$ cat src/rtl/dlx_imem_responder_pkg.sv
// Shared definitions for the DLX instruction-memory responder: word size, NOP encoding
// and the responder state codes.
package dlx_imem_responder_pkg;

    localparam int WORD_SIZE = 32;

    localparam logic [5:0] SPECIAL   = 6'b000000;
    localparam logic [5:0] NOP_FUNCT = 6'b010101;

    localparam logic [WORD_SIZE-1:0] NOP_WORD = {SPECIAL, 20'b0, NOP_FUNCT};

    typedef enum logic {
        IM_CLEAR = 1'b0,
        IM_READY = 1'b1
    } im_state_t;

endpackage

$ cat src/rtl/dlx_imem_array.sv
// DEPTH x DATA_W instruction store: one synchronous write port and one registered read port.
module dlx_imem_array #(
    parameter int DEPTH  = 26,
    parameter int AW     = 5,
    parameter int DATA_W = 32
) (
    input  logic              clk,
    input  logic              we,
    input  logic [AW-1:0]     waddr,
    input  logic [DATA_W-1:0] wdata,
    input  logic              re,
    input  logic [AW-1:0]     raddr,
    output logic [DATA_W-1:0] rdata_p1
);

    logic [DATA_W-1:0] mem [DEPTH];

    // Both updates are non-blocking, so a same-edge read of the written index sees the old word.
    always_ff @(posedge clk) begin
        if (we) begin
            mem[waddr] <= wdata;
        end
        if (re) begin
            rdata_p1 <= mem[raddr];
        end
    end

endmodule

$ cat src/rtl/dlx_imem_responder.sv
// Memory end of the DLX fetch interface: clears its store to NOP after reset, then serves
// single-cycle-latency fetches and accepts program words through a load port.
module dlx_imem_responder
    import dlx_imem_responder_pkg::*;
#(
    parameter int DEPTH = 26,
    parameter int AW    = 5
) (
    input  logic                 PHI1,
    input  logic                 MRST,
    input  logic [31:0]          IAddr,
    input  logic                 IRead,
    output logic [31:0]          IIn,
    output logic                 IValid,
    output logic                 IErr,
    input  logic                 LdEn,
    input  logic [AW-1:0]        LdAddr,
    input  logic [31:0]          LdData,
    output logic                 Busy
);

    localparam logic [31:0]   ADDR_LIMIT = 32'(4 * DEPTH);
    localparam logic [AW-1:0] LAST_IDX   = AW'(DEPTH - 1);

    im_state_t                state;
    logic [AW-1:0]            cnt;
    logic                     use_mem_p1;
    logic [WORD_SIZE-1:0]     rdata_p1;

    logic                     fetch_ok_p0;
    logic                     fetch_bad_p0;
    logic                     ld_ok_p0;
    logic                     we_p0;
    logic [AW-1:0]            waddr_p0;
    logic [WORD_SIZE-1:0]     wdata_p0;

    function automatic logic addr_in_range(input logic [31:0] a);
        return (a[1:0] == 2'b00) && (a < ADDR_LIMIT);
    endfunction

    assign fetch_ok_p0  = IRead && (state == IM_READY) && addr_in_range(IAddr);
    assign fetch_bad_p0 = IRead && (state == IM_READY) && !addr_in_range(IAddr);
    assign ld_ok_p0     = LdEn && (32'(LdAddr) < 32'(DEPTH));

    // The sweep owns the write port while clearing; the load port owns it once ready.
    always_comb begin
        we_p0    = 1'b0;
        waddr_p0 = LdAddr;
        wdata_p0 = LdData;
        if (!MRST) begin
            if (state == IM_CLEAR) begin
                we_p0    = 1'b1;
                waddr_p0 = cnt;
                wdata_p0 = NOP_WORD;
            end else if (ld_ok_p0) begin
                we_p0 = 1'b1;
            end
        end
    end

    dlx_imem_array #(
        .DEPTH  (DEPTH),
        .AW     (AW),
        .DATA_W (WORD_SIZE)
    ) u_array (
        .clk      (PHI1),
        .we       (we_p0),
        .waddr    (waddr_p0),
        .wdata    (wdata_p0),
        .re       (fetch_ok_p0 && !MRST),
        .raddr    (IAddr[AW+1:2]),
        .rdata_p1 (rdata_p1)
    );

    // ---- p0 -> p1: fetch response flags and sweep control
    always_ff @(posedge PHI1) begin
        if (MRST) begin
            state      <= IM_CLEAR;
            cnt        <= '0;
            Busy       <= 1'b1;
            IValid     <= 1'b0;
            IErr       <= 1'b0;
            use_mem_p1 <= 1'b0;
        end else begin
            IValid <= IRead;
            IErr   <= fetch_bad_p0;
            if (IRead) begin
                use_mem_p1 <= fetch_ok_p0;
            end
            case (state)
                IM_CLEAR: begin
                    cnt <= cnt + 1'b1;
                    if (cnt == LAST_IDX) begin
                        state <= IM_READY;
                        Busy  <= 1'b0;
                    end
                end
                IM_READY: begin
                    state <= IM_READY;
                end
                default: begin
                    state <= IM_CLEAR;
                end
            endcase
        end
    end

    // IIn holds while IRead is low because neither use_mem_p1 nor the read register moves.
    assign IIn = use_mem_p1 ? rdata_p1 : NOP_WORD;

endmodule

$ cat config.mk
export PLATFORM = asap7
export DESIGN_NAME = dlx_imem_responder
export DESIGN_NICKNAME = d
export VERILOG_FILES = /design/src/rtl/dlx_imem_responder_pkg.sv /design/src/rtl/dlx_imem_array.sv /design/src/rtl/dlx_imem_responder.sv
export SDC_FILE = /design/constraint.sdc
export NUM_CORES = 1
export LEC_CHECK = 0
export ABC_AREA = 1
export BUFFER_PORTS_ARGS = -buffer_cell BUFx2_ASAP7_75t_R
export CORE_AREA = 3 3 63.4 33.5
export CORNER = TC
export DETAILED_ROUTE_END_ITERATION = 10
export DIE_AREA = 0 0 66.4 36.5
export HOLD_SLACK_MARGIN = 10.0
export MAX_ROUTING_LAYER = M5
export PLACE_DENSITY = 0.64
export SYNTH_ARGS = -nofsm -noshare
export SYNTH_HDL_FRONTEND = slang
export SYNTH_SLANG_ARGS = --single-unit
$ cat constraint.sdc
# times in ps, capacitances in fF
create_clock -name PHI1 -period 1025 [get_ports PHI1]
set_clock_uncertainty 10 [all_clocks]
set_input_delay 51.25 -clock PHI1 [delete_from_list [all_inputs] [get_ports PHI1]]
set_output_delay 51.25 -clock PHI1 [all_outputs]
set_load 10 [all_outputs]
# ---- After elaboration in Yosys (flattened, before gate mapping)
# Memory sizes are Yosys's and may differ from the RTL's. A register that Yosys moved wholly into a read port is not among the register bits.
# Index checks and enable logic that the tools add are counted.
dict set report op_classes {
  add_sub_neg 1
  n_lt_le_gt_ge 2
  eq_ne 1
  n_mux 12
  bitwise_logic 1
  reduce_logical 10
}
# op n
set ops {}
lappend ops {{$mux 32} 3}
lappend ops {{$lt 32x7->1 const B} 1}
lappend ops {{$mux 5} 2}
lappend ops {{$logic_and 1x1->1} 6}
lappend ops {{$mux 1} 6}
lappend ops {{$add 5x1->5 const B} 1}
lappend ops {{$eq 5x5->1 const B} 1}
lappend ops {{$lt 5x5->1 const B} 1}
lappend ops {{$logic_not 1->1} 2}
lappend ops {{$logic_not 2->1} 1}
lappend ops {{$pmux 1 s2} 1}
lappend ops {{$reduce_and 2->1} 1}
lappend ops {{$not 1->1} 1}
dict set report totals {
  reg_bits 10
  ramBits 832
  input_bits 73
  output_inout_bits 35
  word_cells 34
  memories 1
}
# name depth word_bits rd rd_clocked_by_memory_dff write_ports line
set mem_list {}
lappend mem_list {u_array.mem 26 32 1 1 1 dlx_imem_array.sv:16} ;# logic [DATA_W-1:0] mem [DEPTH];

# ---- Depth between registers and ports, before layout
# Gate-level depths: netlist (run 1).
dict set report logic_depth {
  depth_word 7
  depth_mapped 12
  depth_no_buf 9
}

# ---- By module
# Synthesis (run 1) repeated with hierarchy kept, for this count alone.
dict set report hier_totals {
  hier_cells 5089
  area_unflattened_um2 643.751
}
# module n_inst cells_each area_per_inst_um2 seq_area_each_um2
set modules_own_cells {}
lappend modules_own_cells {dlx_imem_array 1 4926 626.328 251.942}
lappend modules_own_cells {dlx_imem_responder 1 163 17.423 2.916}

# ---- Least setup slack after synthesis (run 1)
# OpenSTA, ideal clock, no wires.
dict set report synth_path {
  kind {reg2reg}
  from {register state}
  to {memory u_array.mem[12][21]}
  setup_time_ps 20.7
  t_arrival_ps 312.3
  required_time_ps 994.3
  setup_slack_ps 682.1
  stages_incl_launch_ff 11
  n_path_buf 4
  period_less_slack_ps 342.9
  cell_sequence {DFFHQNx1 BUFx3 NAND2x2 BUFx6f OAI21x1 INVx1 NAND3x1 BUFx3 BUFx2 NOR3x1 NOR2x1}
}
dict set report synth_between {
  elab_chain_cells 4
  word_cells_on_any_way 8
  cone_classes {8 x mux}
}
# item line
set synth_lines {}
lappend synth_lines {{start, declared} dlx_imem_responder.sv:25} ;# im_state_t state;
lappend synth_lines {{start signal, assigned} dlx_imem_responder.sv:78} ;# state <= IM_CLEAR;
lappend synth_lines {{start signal, assigned} dlx_imem_responder.sv:94} ;# state <= IM_READY;
lappend synth_lines {{start signal, assigned} dlx_imem_responder.sv:99} ;# state <= IM_READY;
lappend synth_lines {{$mux 1} dlx_imem_responder.sv:51} ;# if (state == IM_CLEAR) begin
lappend synth_lines {{$mux 1} dlx_imem_responder.sv:50} ;# if (!MRST) begin
lappend synth_lines {{$mux 1} dlx_imem_array.sv:20} ;# if (we) begin
lappend synth_lines {{$mux 1 (implied by the code)} dlx_imem_array.sv:21} ;# mem[waddr] <= wdata;
lappend synth_lines {{end, declared} dlx_imem_array.sv:16}
# Several ways; a longest one is shown, not always the timed one.

# ---- Final worst setup path (run 1)
dict set report layout_path {
  from {register state}
  to {memory u_array.mem[9][24]}
}
# Same word-level chain as after synthesis.

==> impl_metrics.json, run 1 <==
{
  "status": "finished clean",
  "syn_area_um2": 817,
  "htreeDepth": 2,
  "finalCritPeriodShare": 0.643,
  "worstRegToRegCells": 7,
  "vias": 54900,
  "final_nets": 6303,
  "io_pins": 108,
  "synth_nets": 6632,
  "core_mm2": 0.00183,
  "seqCellArea_um2": 255,
  "crit_path_end_kind": "register",
  "detail_route.wl_per_cell_um": 3.17,
  "rrSetupSlack_ps": 366,
  "whs_path_depth": 6,
  "p_leak_nw": 571,
  "start_util": 0.448,
  "hold_slack_ps": 24.2,
  "post-cts-setup-buffers": 0,
  "ys_seq_elements": 874,
  "hp-class": "in -> reg",
  "areaGrowthSynthToFinish_pct": 0.887,
  "cts.path.max_buffers": 3,
  "fin_util": 0.452,
  "cts_hold_buf": 18,
  "fin_setup_tns_ps": 0,
  "grt_max_degree": 132,
  "rsz0062_at_grt": "false",
  "cap_viol_max_count": 0,
  "drc": 0,
  "worstSkewPairLatency_ps": 95,
  "num_rows": 112,
  "postRouteAntennaNets": 0,
  "critical_path_required_ps": 1097,
  "hold_viol": 0,
  "seq_area_frac_synth": 0.312,
  "grt_pass1_wl_mm": 30.3,
  "period_minus_slack_ps": 659,
  "finalSetupViolCount": 0,
  "critPathMaxFanout": 81,
  "die_area_mm2": 0.00242,
  "place_congestion": 0.604,
  "drv_slew": 0,
  "post_route_cells_drive_above_1_share": 0.0904,
  "gr-usage-all-layers": 0.130,
  "num_antenna_cells": 0,
  "synth_cells": 6559,
  "cts_tree": "done",
  "grt_pass1_vias": 48300,
  "multi_input_area_um2": 471,
  "cts_resized": 0,
  "ir_drop_mv": 2.30,
  "clk_root_buffer_cell": "BUFx16f",
  "die_x_um": 66.4,
  "vias_per_cell": 8.31,
  "dp_cells": 6500,
  "cp-start-kind": "register",
  "hpwl_mm": 12.5,
  "nFillCells": 8837,
  "synth_cell_types": 29,
  "slew_headroom": 0.0233,
  "final_cell_mix": "NOR2x1, AOI21x1, DFFHQNx1",
  "dr.pass1.iters": 4,
  "path_clk_slew_ps": 17,
  "drtIter0Drc": 783,
  "cts_buffers": 43,
  "synth_warnings": 1,
  "setup.worst_path.class": "reg -> reg",
  "cts_num_sinks": 874,
  "layout_commonest_cell": "NOR2x1",
  "finalNonFillerCells": 6600,
  "io_buffer_count": 107,
  "power_w": 0.00378,
  "die_y_um": 36.5,
  "wirelength_mm": 20.9,
  "tightest_slew_ps": 313,
  "crit_arrival_ps": 730,
  "power_density_mw_per_mm2": 4590,
  "fmax_ghz": 1.52,
  "grt-ovfl-total": 0,
  "syn_area_per_cell_um2": 0.125
}
==> registers in the layout, indices dropped and copies added, names as in the netlist <==
name              cells
state                 1
IErr                  1
u_array.mem         832
cnt                   5
IValid                1
Busy                  1
u_array.rdata_p1     32
use_mem_p1            1
==> stage by stage <==
stage	setup WS (ps)	area [um2]
after floorplan	682	817
after CTS	412	822
after global routing	372	824
after global placement	411	798
after detailed placement	400	798
final	366	824
==> cell usage after synthesis <==
| cell type | number | area [um2] |
|---|---|---|
| BUFx6f | 5 | 0.729 |
| OA211x2 | 1 | 0.117 |
| OR2x2 | 32 | 2.80 |
| NAND3x1 | 14 | 2.25 |
| AND2x2 | 112 | 9.80 |
| AOI211x1 | 65 | 11.4 |
| INVx3 | 1 | 0.0729 |
| DFFHQNx1 | 874 | 255 |
| BUFx4f | 35 | 4.08 |
| BUFx2 | 389 | 28.4 |
| BUFx3 | 140 | 12.2 |
| NAND2x1 | 200 | 17.5 |
| BUFx4 | 60 | 6.12 |
| OA21x2 | 50 | 5.10 |
| INVx2 | 3 | 0.175 |
| NOR2x1 | 1288 | 113 |
| NAND3x2 | 2 | 0.583 |
| AND3x1 | 18 | 1.57 |
| NOR2x2 | 2 | 0.292 |
| INVx1 | 858 | 37.5 |
| NOR3x1 | 841 | 135 |
| AOI21x1 | 972 | 113 |
| AND5x1 | 1 | 0.117 |
| AO21x1 | 282 | 24.7 |
| NAND2x2 | 1 | 0.146 |
| OR3x1 | 33 | 2.89 |
| BUFx5 | 15 | 1.75 |
| OAI21x1 | 261 | 30.4 |
| AOI22x1 | 4 | 0.583 |
==> layout make-up <==
class / instances / share of cell area
Sequential cell: 874 / 0.309
Multi-Input combinational cell: 4179 / 0.572
Inverter: 862 / 0.0464
Clock inverter: 5 / 0.000955
Tap cell: 338 / 0.0120
Timing Repair Buffer: 270 / 0.0330
Clock buffer: 72 / 0.0269
==> metal layers <==
layer	routed length, um	GRT usage
M2	9050	0.266
M5	202	0.00732
M6	0	-
M3	8880	0.176
M7	0	-
M4	2760	0.0383
==> logic make-up (layout without fill, tap and decap cells) <==
family | after synthesis | in the layout | synth area share
AO/OA/AOI/OAI | 1635 | 1635 | 0.227
AND/OR/NAND/NOR | 2544 | 2544 | 0.349
flip-flops | 874 | 874 | 0.312
buffers and inverters | 1506 | 1209 | 0.111
==> where the power goes <==
group / total [W] / internal [W] / switching (W) / leakage (nW)
Sequential: 0.00172 / 0.00156 / 0.000157 / 200
Combinational: 0.00121 / 0.000450 / 0.000764 / 335
Clock: 0.000849 / 0.000477 / 0.000372 / 35.7
==> critical path: stages (launching register included) <==
cell and delay (ps):
DFFHQNx1 78, NAND2x2 82, OAI21x1 77, NAND2x1 47, NOR2x2 87, BUFx10 79, AOI21x1 41, NOR2x1 20
==> path summary, 6_finish.rpt <==
kind / start / endpoint
setup / recovery: state / u_array.mem[9][24]
hold / removal: IRead / use_mem_p1
setup reg to reg: state / u_array.mem[9][24]
hold reg to reg: Busy / Busy
No activity file was read; power rests on OpenSTA's default activity.
==> run 2, diff against run 1 <==
- PLACE_DENSITY: 0.64 -> 0.67
- clock period: 1025 -> 590 ps (I/O delays scaled with it)
==> run 2 against run 1 <==
Against the previous run:
- non-clock buffer count increased by 109
- combinational power rose by 76%
- core utilization increased by 0.60 points
- critical endpoint is now u_array.mem[18][8]
- final area increased by 1.3%
- setup slack worse by 310 ps
- clock-buffer cell count decreased by 7
- power is 74% higher
- highest routed layer unchanged
- final cell count grew 1.6%
- routed wire length up 0.20%
- critical path depth is 2 higher
==> impl_metrics.json, run 2 (synthesis results as in run 1) <==
{
  "reg_top3": "u_array.mem (832), u_array.rdata_p1 (32), cnt (5)",
  "dr.pass1.iters": 6,
  "drc": 0,
  "fin_setup_tns_ps": 0,
  "grt_pass1_wl_mm": 30.5,
  "detail_route.wl_per_cell_um": 3.12,
  "cts_tree": "done",
  "p_seq_frac": 0.453,
  "worstSkewPairLatency_ps": 96,
  "swShare": 0.343,
  "cts_buffers": 43,
  "status": "finished clean",
  "cap_viol_max_count": 0,
  "start_util": 0.448,
  "hp-class": "in -> reg",
  "io_pins": 108,
  "grt-ovfl-total": 0,
  "p_comb_frac": 0.323,
  "top_register": "u_array.mem",
  "setup.worst_path.class": "reg -> reg",
  "place_congestion": 0.622,
  "setup.worst_path.end": "u_array.mem[18][8]",
  "io_buffer_count": 107,
  "seqCellArea_um2": 255,
  "cts.path.max_buffers": 3,
  "rrSetupSlack_ps": 61,
  "min-delay-start": "LdData[26]",
  "crit_path_end_kind": "register",
  "clk_root_buffer_cell": "BUFx16f",
  "crit_arrival_ps": 593,
  "die_area_mm2": 0.00242,
  "clock_power_share": 0.224,
  "die_x_um": 66.4,
  "wirelength_mm": 20.9,
  "num_rows": 112,
  "ir_drop_mv": 3.49,
  "drtIter0Drc": 829,
  "multi_input_area_um2": 471,
  "grt_pass1_vias": 48900,
  "critical_path_required_ps": 654,
  "gr-usage-all-layers": 0.130,
  "htreeDepth": 2,
  "hpwl_mm": 13.0,
  "die_y_um": 36.5,
  "finalSetupViolCount": 0,
  "nFillCells": 8748,
  "power_w": 0.00659,
  "p_int_w": 0.00433,
  "post_route_cells_drive_above_1_share": 0.106,
  "tightest_slew_ps": 303,
  "cts_num_sinks": 874,
  "worstRegToRegCells": 9,
  "critPathLaunch": "state",
  "p_leak_nw": 589,
  "fmax_ghz": 1.89,
  "critPathMaxFanout": 40,
  "core_mm2": 0.00183,
  "postRouteAntennaNets": 0,
  "power_density_mw_per_mm2": 7890,
  "num_antenna_cells": 0,
  "slew_headroom": 0.0545,
  "worstReg2RegStart": "state",
  "path_clk_slew_ps": 30,
  "final_cell_mix": "NOR2x1, AOI21x1, DFFHQNx1",
  "period_minus_slack_ps": 529,
  "grt_max_degree": 71,
  "vias": 55400,
  "cp-start-kind": "register",
  "p_sw_w": 0.00226,
  "areaGrowthSynthToFinish_pct": 2.24,
  "rr_endpoint": "u_array.mem[18][8]",
  "hold_viol": 0,
  "drv_slew": 0,
  "largest_reg_flops": 832,
  "finalCritPeriodShare": 0.897,
  "rsz0062_at_grt": "false",
  "vias_per_cell": 8.26,
  "layout_commonest_cell": "NOR2x1",
  "final_nets": 6412
}
## run 2: cell count changes in the layout (fill, tap and decap cells not counted), sizes merged
cell,previous run,this run
BUF,342,444
CKINVDC,1,2
INV,866,869
## run 2: worst min path at each step
stage / end / slack, ps / cells past startpoint
2_1_floorplan: cnt[0] / 29 / 2
3_3_place_gp: use_mem_p1 / 51 / 3
3_5_place_dp: use_mem_p1 / 51 / 3
4_1_cts: u_array.mem[24][21] / 11 / 5
5_1_grt: u_array.mem[7][12] / 18 / 6
6_report: u_array.mem[23][26] / 19 / 5
## run 2: what timing repair did
action | CTS | global route
hold buffers | 57 | 0
gates resized for setup | 0 | 0
hold endpoints to repair | 134 | 0
setup buffers | 0 | 0
## run 2: area by class of cell
class | instances | area share
flip-flops and latches | 874 | 0.305
repair buffers | 379 | 0.0457
clock inverters | 9 | 0.00166
clock buffers | 65 | 0.0259
well taps | 338 | 0.0118
inverters | 862 | 0.0458
multi-input cells | 4179 | 0.564
## run 2: per-layer routing
| layer | wire length (um) | up-vias | track usage |
|---|---|---|---|
| M1 | - | 20400 | - |
| M2 | 8710 | 31300 | 0.262 |
| M3 | 9110 | 3534 | 0.183 |
| M4 | 2950 | 190 | 0.0372 |
| M5 | 161 | 0 | 0.00592 |
| M6 | 0 | 0 | - |
| M7 | 0 | - | - |
## run 2: power groups by stage
stage               Clock (W)  Combinational [W]  Sequential, W
floorplan                   0            0.00193        0.00302
global placement            0            0.00208        0.00305
detailed placement          0            0.00211        0.00305
CTS                   0.00147            0.00213        0.00299
global route          0.00152            0.00225        0.00301
finish                0.00148            0.00213        0.00299
## run 2: metrics by stage
stage	utilization	cells	hold WS, ps	setup slack, ps	instance area, um2
floorplan	-	6559	28.7	247	817
global route	0.458	6706	18.1	51.4	835
finish	0.458	6706	18.5	60.9	835
detailed placement	0.443	6575	50.7	102	808
global placement	0.443	6575	51.1	113	808
CTS	0.458	6706	10.6	96.2	835
## run 2: critical path, cell delays in order, from the launching register on
cell and delay [ps]:
DFFHQNx1 81, NAND2x2 74, NAND2x1 25, OAI21x1 27
INVx2 25, NAND3x1 44, BUFx6f 50, BUFx6f 45
NOR3x1 45, NOR2x1 17
==> run 3, diff against run 2 <==
- MAX_ROUTING_LAYER: M5 -> not set
==> run 3 against run 2 <==
Against the previous run:
- setup slack better by 15 ps
- global-route usage down 2.9 points
- hold slack worse by 4.9 ps
- power about the same
- maximum frequency up 2.9%
- flip-flop and latch count unchanged
- sequential power about the same
==> impl_metrics.json, run 3 (synthesis results as in run 1) <==
{
  "status": "finished clean",
  "die_y_um": 36.5,
  "slowest_stage": "DFFHQNx1",
  "num_antenna_cells": 0,
  "drtIter0Drc": 746,
  "p_leak_nw": 589,
  "final_cell_mix": "NOR2x1, AOI21x1, DFFHQNx1",
  "fin_util": 0.458,
  "cts_num_sinks": 874,
  "worstReg2RegStart": "state",
  "start_util": 0.448,
  "slew_headroom": 0.166,
  "largest_reg_flops": 832,
  "rsz0062_at_grt": "false",
  "core_mm2": 0.00183,
  "power_density_mw_per_mm2": 7890,
  "vias": 55900,
  "worstSkewPairLatency_ps": 97,
  "hold_viol": 0,
  "place_congestion": 0.591,
  "cts.path.max_buffers": 3,
  "finalCritPeriodShare": 0.872,
  "post-cts-setup-buffers": 0,
  "io_buffer_count": 107,
  "p_int_w": 0.00434,
  "period_minus_slack_ps": 514,
  "p_comb_frac": 0.324,
  "wirelength_mm": 21.2,
  "hp-class": "in -> reg",
  "drc": 0,
  "multi_input_area_um2": 471,
  "critical_path.top_delay_family": "simple AND/OR/NAND/NOR gates",
  "drv_slew": 0,
  "critical_path_required_ps": 664,
  "p_sw_w": 0.00226,
  "postRouteAntennaNets": 0,
  "die_x_um": 66.4,
  "htreeDepth": 2,
  "cts_buffers": 42,
  "crit_buf_inv": 1,
  "gr-usage-all-layers": 0.101,
  "crit_arrival_ps": 589,
  "top_register": "u_array.mem",
  "post_route_cells_drive_above_1_share": 0.108,
  "die_area_mm2": 0.00242,
  "path_cells": "NAND2x2 -> OAI21x1 -> NAND2x1 -> NOR2x2 -> BUFx6f -> AOI21x1 -> NOR2x1",
  "hpwl_mm": 13.3,
  "nFillCells": 8689,
  "dr.pass1.iters": 4,
  "critPathLaunch": "state",
  "fin_setup_tns_ps": 0,
  "seqCellArea_um2": 255,
  "cp-start-kind": "register",
  "grt_pass1_vias": 48800,
  "crit_path_max_incr_delay_ps": 79,
  "vias_per_cell": 8.32,
  "crit_path_end_kind": "register",
  "fmax_ghz": 1.94,
  "cts_resized": 0,
  "reg_top3": "u_array.mem (832), u_array.rdata_p1 (32), cnt (5)",
  "swShare": 0.342,
  "cts_hold_buf": 53,
  "tightest_slew_ps": 267,
  "min-delay-start": "LdData[29]",
  "io_pins": 108,
  "path_clk_slew_ps": 23,
  "clk_root_buffer_cell": "BUFx16f",
  "grt_pass1_wl_mm": 30.7,
  "setup.worst_path.class": "reg -> reg",
  "p_seq_frac": 0.453,
  "grt-ovfl-total": 0,
  "cap_viol_max_count": 0,
  "areaGrowthSynthToFinish_pct": 2.27,
  "clock_power_share": 0.224,
  "critPathMaxFanout": 46,
  "final_nets": 6429,
  "layout_commonest_cell": "NOR2x1",
  "cts_tree": "done",
  "grt_max_degree": 99,
  "finalSetupViolCount": 0,
  "detail_route.wl_per_cell_um": 3.15,
  "num_rows": 112,
  "ir_drop_mv": 3.08
}
[run 3: cell types whose count changed in the layout (fill, tap and decap cells not counted)]
| cell | before | now |
|---|---|---|
| BUFx3 | 119 | 146 |
| BUFx10 | 26 | 18 |
| BUFx6f | 76 | 82 |
| BUFx2 | 165 | 162 |
| INVx3 | 8 | 6 |
| BUFx24 | 41 | 40 |
| BUFx4f | 10 | 9 |
| CKINVDCx14 | 1 | 0 |
[run 3: tightest hold or removal path, stage by stage]
cell    delay, ps
BUFx2          17
AND2x2         43
NOR3x1         22
NOR2x1         11
[run 3: through the flow]
stage	area (um2)	total power (W)	setup WS, ps	std cells	hold WS, ps
after floorplan	817	0.00495	247	6559	28.7
after global placement	809	0.00513	119	6597	50.9
after detailed placement	809	0.00517	114	6597	52.5
after CTS	836	0.00659	106	6723	10.1
after global routing	836	0.00678	69.4	6723	14.0
final	836	0.00659	75.5	6723	13.6
[run 3: final cells by class]
class / instances / area share
multi-input combinational: 4179 / 0.564
sequential: 874 / 0.305
timing repair buffer: 397 / 0.0462
inverter: 862 / 0.0458
clock buffer: 67 / 0.0263
tap: 338 / 0.0118
clock inverter: 6 / 0.000995
[run 3: routing by layer]
layer  share of wire  vias to the layer above  wire length, um  GRT usage
M6           0.00061                        0               13   0.000626
M3              0.43                     3758             9070      0.180
M7                 0                        -                0          0
M1                 -                    20400                -          -
M4              0.14                      202             3050     0.0372
M5            0.0093                        2              197    0.00687
M2              0.42                    31500             8860      0.269
[run 3: worst paths after layout]
| path | cells past startpoint | slack (ps) | endpoint |
|---|---|---|---|
| setup / recovery | 7 | 76 | u_array.mem[4][8] |
| hold / removal | 4 | 14 | u_array.mem[24][29] |
| setup reg to reg | 7 | 76 | u_array.mem[4][8] |
| hold reg to reg | 3 | 55 | u_array.mem[1][6] |
[run 3: power by group through the flow]
stage / logic, W / registers [W] / clock network (W)
final: 0.00213 / 0.00298 / 0.00147
after global routing: 0.00225 / 0.00301 / 0.00152
after floorplan: 0.00193 / 0.00302 / 0
after global placement: 0.00208 / 0.00305 / 0
after CTS: 0.00213 / 0.00299 / 0.00147
after detailed placement: 0.00211 / 0.00305 / 0
